<file path="config.mk">
export PLATFORM = asap7
export DESIGN_NAME = hazard_ctrl
export DESIGN_NICKNAME = d
export VERILOG_FILES = /design/src/rtl/hazard_ctrl.sv
export SDC_FILE = /design/constraint.sdc
export NUM_CORES = 1
export LEC_CHECK = 0
export BUFFER_PORTS_ARGS = -buffer_cell BUFx4_ASAP7_75t_R
export CAP_MARGIN = 20
export CORE_ASPECT_RATIO = 1.5
export CORE_MARGIN = 3
export CORE_UTILIZATION = 43
export CORNER = TC
export DETAILED_ROUTE_END_ITERATION = 8
export PLACE_DENSITY_LB_ADDON = 0.08
export SYNTH_ARGS = -nofsm -noshare
export SYNTH_HDL_FRONTEND = slang
export SYNTH_SLANG_ARGS = --single-unit
</file>
<file path="constraint.sdc">
# times in ps, capacitances in fF
create_clock -name clk -period 750 [get_ports clk]
set_input_delay 75 -clock clk [delete_from_list [all_inputs] [get_ports clk]]
set_output_delay 75 -clock clk [all_outputs]
set_load 1 [all_outputs]
</file>
<file path="src/rtl/hazard_ctrl.sv">
// Pipeline hazard unit: operand forwarding, load-use and branch handling,
// and a data-memory wait FSM with sticky timeout error and stall counter.
module hazard_ctrl #(
    parameter int REG_WIDTH = 4,
    parameter int TIMEOUT   = 16,
    parameter int CNT_WIDTH = 16
) (
    input  logic                 clk,
    input  logic                 rst,
    input  logic [REG_WIDTH-1:0] i_rs1_D,
    input  logic [REG_WIDTH-1:0] i_rs2_D,
    input  logic [REG_WIDTH-1:0] i_rs1_E,
    input  logic [REG_WIDTH-1:0] i_rs2_E,
    input  logic [REG_WIDTH-1:0] i_rd_E,
    input  logic [1:0]           i_result_src_E,
    input  logic                 i_pc_src_E,
    input  logic [REG_WIDTH-1:0] i_rd_M,
    input  logic [REG_WIDTH-1:0] i_rd_WB,
    input  logic                 i_reg_write_M,
    input  logic                 i_reg_write_WB,
    input  logic                 i_mem_req_M,
    input  logic                 i_mem_ready,
    output logic                 o_stall_F,
    output logic                 o_stall_D,
    output logic                 o_stall_E,
    output logic                 o_stall_M,
    output logic                 o_flush_D,
    output logic                 o_flush_E,
    output logic                 o_flush_WB,
    output logic [1:0]           o_forward_a_E,
    output logic [1:0]           o_forward_b_E,
    output logic                 o_mem_err,
    output logic [CNT_WIDTH-1:0] o_stall_cycles
);

    typedef enum logic [1:0] {
        RUN      = 2'd0,
        MEM_WAIT = 2'd1,
        ERR      = 2'd2
    } state_t;

    localparam logic [7:0] LAST_WAIT = 8'(TIMEOUT - 1);

    state_t     state;
    logic [7:0] wait_cnt;
    logic       lw_stall;
    logic       mem_stall;

    function automatic logic [1:0] fwd_sel(
        input logic [REG_WIDTH-1:0] rs,
        input logic [REG_WIDTH-1:0] rd_m,
        input logic                 we_m,
        input logic [REG_WIDTH-1:0] rd_wb,
        input logic                 we_wb
    );
        if (we_m && rd_m != '0 && rd_m == rs)
            return 2'b10;
        else if (we_wb && rd_wb != '0 && rd_wb == rs)
            return 2'b01;
        else
            return 2'b00;
    endfunction

    assign lw_stall = (i_result_src_E == 2'b01) && (i_rd_E != '0) &&
                      (i_rd_E == i_rs1_D || i_rd_E == i_rs2_D);

    assign mem_stall = (state == RUN && i_mem_req_M && !i_mem_ready) ||
                       (state == MEM_WAIT && !i_mem_ready) ||
                       (state == ERR);

    // Memory stall outranks branch, which outranks load-use.
    always_comb begin
        o_stall_F     = 1'b0;
        o_stall_D     = 1'b0;
        o_stall_E     = 1'b0;
        o_stall_M     = 1'b0;
        o_flush_D     = 1'b0;
        o_flush_E     = 1'b0;
        o_flush_WB    = 1'b0;
        o_forward_a_E = 2'b00;
        o_forward_b_E = 2'b00;
        if (!rst) begin
            o_forward_a_E = fwd_sel(i_rs1_E, i_rd_M, i_reg_write_M,
                                    i_rd_WB, i_reg_write_WB);
            o_forward_b_E = fwd_sel(i_rs2_E, i_rd_M, i_reg_write_M,
                                    i_rd_WB, i_reg_write_WB);
            if (mem_stall) begin
                o_stall_F  = 1'b1;
                o_stall_D  = 1'b1;
                o_stall_E  = 1'b1;
                o_stall_M  = 1'b1;
                o_flush_WB = 1'b1;
            end else if (i_pc_src_E) begin
                o_flush_D = 1'b1;
                o_flush_E = 1'b1;
            end else if (lw_stall) begin
                o_stall_F = 1'b1;
                o_stall_D = 1'b1;
                o_flush_E = 1'b1;
            end
        end
    end

    always_ff @(posedge clk or posedge rst) begin
        if (rst) begin
            state     <= RUN;
            wait_cnt  <= 8'd0;
            o_mem_err <= 1'b0;
        end else begin
            case (state)
                RUN: begin
                    if (i_mem_req_M && !i_mem_ready) begin
                        state    <= MEM_WAIT;
                        wait_cnt <= 8'd1;
                    end
                end
                MEM_WAIT: begin
                    if (i_mem_ready) begin
                        state <= RUN;
                    end else if (wait_cnt == LAST_WAIT) begin
                        state     <= ERR;
                        o_mem_err <= 1'b1;
                    end else begin
                        wait_cnt <= wait_cnt + 8'd1;
                    end
                end
                ERR:     state <= ERR;
                default: state <= RUN;
            endcase
        end
    end

    always_ff @(posedge clk or posedge rst) begin
        if (rst)
            o_stall_cycles <= '0;
        else if (o_stall_F && o_stall_cycles != '1)
            o_stall_cycles <= o_stall_cycles + 1'b1;
    end

endmodule

</file>
==> metrics.csv <==
stage,metric,value,unit
outcome,outcome,finished clean,
power_and_ir_drop,Power Total,137,uW
cells_and_area,"most common cell after layout, fill and taps aside",BUFx4,
logic_synthesis,Yosys top cell area share,0.380,
critical_path,cells along the critical path,OR5x2 -> OR5x1 -> OA211x2 -> AOI22x1 -> OR5x1 -> XNOR2x2,
logic_synthesis,synth unique cells,28,
clock_network,CTS tree,built,
timing,Setup-failing EPs final,0,
clock_network,Post-CTS Hold Buffers,0,
drt,WL M3,256,um
floorplan,starting density of the core,0.444,
power_and_ir_drop,Max VDD drop,1.10,mV
drt,DRC Markers,0,
floorplan,Core Box Area,60.7,um2
timing,final hold vios,0,
global_routing,M2 track demand over resource,0.0811,
power_and_ir_drop,Pleak,0.0299,uW
global_routing,first-pass GRT wire length,937,um
place,Port Buffers,64,
clock_network,Clock Path Buffers,2,
drt,WL/cell,1.82,um
cells_and_area,fraction of layout cells with a size suffix above 1,0.471,
drt,vias per cell,5.56,
drt,drt total wl,631,um
global_routing,GR Overflow Total,0,
global_routing,GR Util M3,0.0666,
critical_path,CP top delay family,simple AND/OR/NAND/NOR gates,
run,Max-Cap Viols,0,
critical_path,Worst Path Required,792,ps
critical_path,max incr delay on CP,85,ps
worst_hold_path,class of the worst hold path,reg -> reg,
floorplan,I/O pin count,65,
critical_path,worst-path fanout max,14,
logic_synthesis,Synth Instances,190,
clock_network,total CTS buffers,3,
drt,DRT iter0 DRCs,39,
timing,setup_tns,0,ps
timing,worst slew pin tran,236,ps
critical_path,worst path bufs/invs,0,
global_routing,Total GRT Usage,0.0379,
clock_network,Root Driver,BUFx2,
critical_path,Crit path arrival time,449,ps
timing,crit share post-route,0.543,
cells_and_area,ant diodes,0,
logic_synthesis,"flops & latches, synth",27,
critical_path,"Slowest-stage cell, CP",DFFASRHQNx1,
power_and_ir_drop,Pwr per Cell Area,3760,nW/um2
logic_synthesis,Mapped Area,27.0,um2
critical_path,critical path launch point type,flop,
place,DP Cell Count,342,
clock_network,Worst-Skew Late Latency,52,ps
timing,RSZ-0062 raised after global routing,false,
global_routing,largest net degree at the start of global routing,30,
timing,Slew Limit Fails,0,
critical_path,most frequent CP cell,OR5x1,
timing,skew final,5.37,ps
critical_path,worst setup path class,reg -> reg,
cells_and_area,Layout Cells excl Fill,346,
logic_synthesis,synthesized area per cell,0.142,um2
logic_synthesis,register area share after synthesis,0.380,
cells_and_area,area grow syn2layout,35.1,%
cells_and_area,most frequent cells in the layout,"64 x BUFx4, 29 x INVx1, 27 x DFFASRHQNx1, 27 x TIEHIx1, 18 x XNOR2x2",
place,HPWL after detailed placement,550,um
timing,relative slew slack,0.262,
drt,routed length on M2,248,um
critical_path,"reg-to-reg slack, setup",343,ps
cells_and_area,Filler cells,365,
floorplan,die span in y,15.7,um
drt,vias,1924,
global_routing,vias in the first global route,1780,
clock_network,Post-CTS Resized,0,
logic_synthesis,largest cells by area after synthesis,"DFFASRHQNx1 38%, XNOR2x2 11%, XOR2x2 9.5%",
floorplan,Die ar.,196,um2
critical_path,CP endpoint kind,flop,
clock_network,clock net sink count,27,
timing,min Tclk post-route,407,ps
drt,post-route ant nets,0,
logic_synthesis,biggest area consumer among synthesized cells,DFFASRHQNx1,
clock_network,setup bufs post-CTS,0,
global_routing,GRT busiest layer,M2,
drt,drt pass-1 iters,3,
floorplan,row cnt,35,
cells_and_area,nets,314,
global_routing,routing usage on M4,0.0251,
logic_synthesis,yosys warns,1,
clock_network,Clock transition at path regs,45,ps
drt,DR WL M4,97,um
place,RePlAce Congestion,0.540,
timing,fmax,2.45,GHz
floorplan,Die Wd,12.5,um
clock_network,H-Tree Depth,1,
state kept, by name, indices dropped and copies added (netlist names):
register        flops
state               2
o_stall_cycles     16
o_mem_err           1
wait_cnt            8
cell usage after synthesis (all sizes together):
| cell | count |
|---|---|
| AND2 | 13 |
| OA211 | 3 |
| NOR3 | 1 |
| TIEHI | 1 |
| AND4 | 5 |
| OR4 | 12 |
| XOR2 | 16 |
| OAI21 | 7 |
| OR2 | 3 |
| XNOR2 | 22 |
| AO21 | 4 |
| AND3 | 8 |
| OA21 | 4 |
| AOI21 | 1 |
| NOR2 | 5 |
| INV | 29 |
| AOI22 | 1 |
| DFFASRHQN | 27 |
| OR5 | 5 |
| BUF | 8 |
| OR3 | 11 |
| NAND2 | 4 |
cell type report:
class,count,area (um2),area share
clock buffer,4,0.423,0.0116
inverter,29,1.27,0.0348
multi-input combinational,125,14.7,0.405
sequential,27,10.2,0.281
tap,70,2.04,0.0560
tie,27,1.18,0.0324
timing repair buffer,64,6.53,0.179
logic make-up after synthesis:
family                 share of synthesized area
AO/OA/AOI/OAI                             0.0811
XOR/XNOR                                   0.228
buffers and inverters                     0.0719
flip-flops                                 0.380
other                                    0.00162
AND/OR/NAND/NOR                            0.237
report_power, final:
part,switching [uW],internal (uW)
Combinational,22.7,34.8
Clock,12.5,9.75
Sequential,10.8,46.5
stage by stage:
step	hold WS (ps)	cell area, um2	worst slack, ps	util
after global routing	63.0	36.4	326	0.600
after global placement	61.3	36.0	327	0.593
after floorplan	56.8	28.1	354	-
final	59.6	36.4	343	0.600
after CTS	59.1	36.4	342	0.600
after detailed placement	61.2	36.0	324	0.593
routing by layer:
metal | vias up | share of wire
M7 | - | 0
M6 | 0 | 0
M5 | 0 | 0.048
M4 | 21 | 0.15
M3 | 101 | 0.41
M2 | 1041 | 0.39
M1 | 761 | -
final timing paths:
check / from / to / cells past startpoint
worst max register to register: o_stall_cycles[2] / o_stall_cycles[8] / 6
worst min register to register: o_stall_cycles[15] / o_stall_cycles[15] / 1
worst max-delay path: o_stall_cycles[2] / o_stall_cycles[8] / 6
worst min-delay path: o_stall_cycles[15] / o_stall_cycles[15] / 1
min in group asynchronous: rst / o_stall_cycles[8] / 2
max in group asynchronous: rst / o_stall_cycles[5] / 2
(Power assumes the default switching activity.)
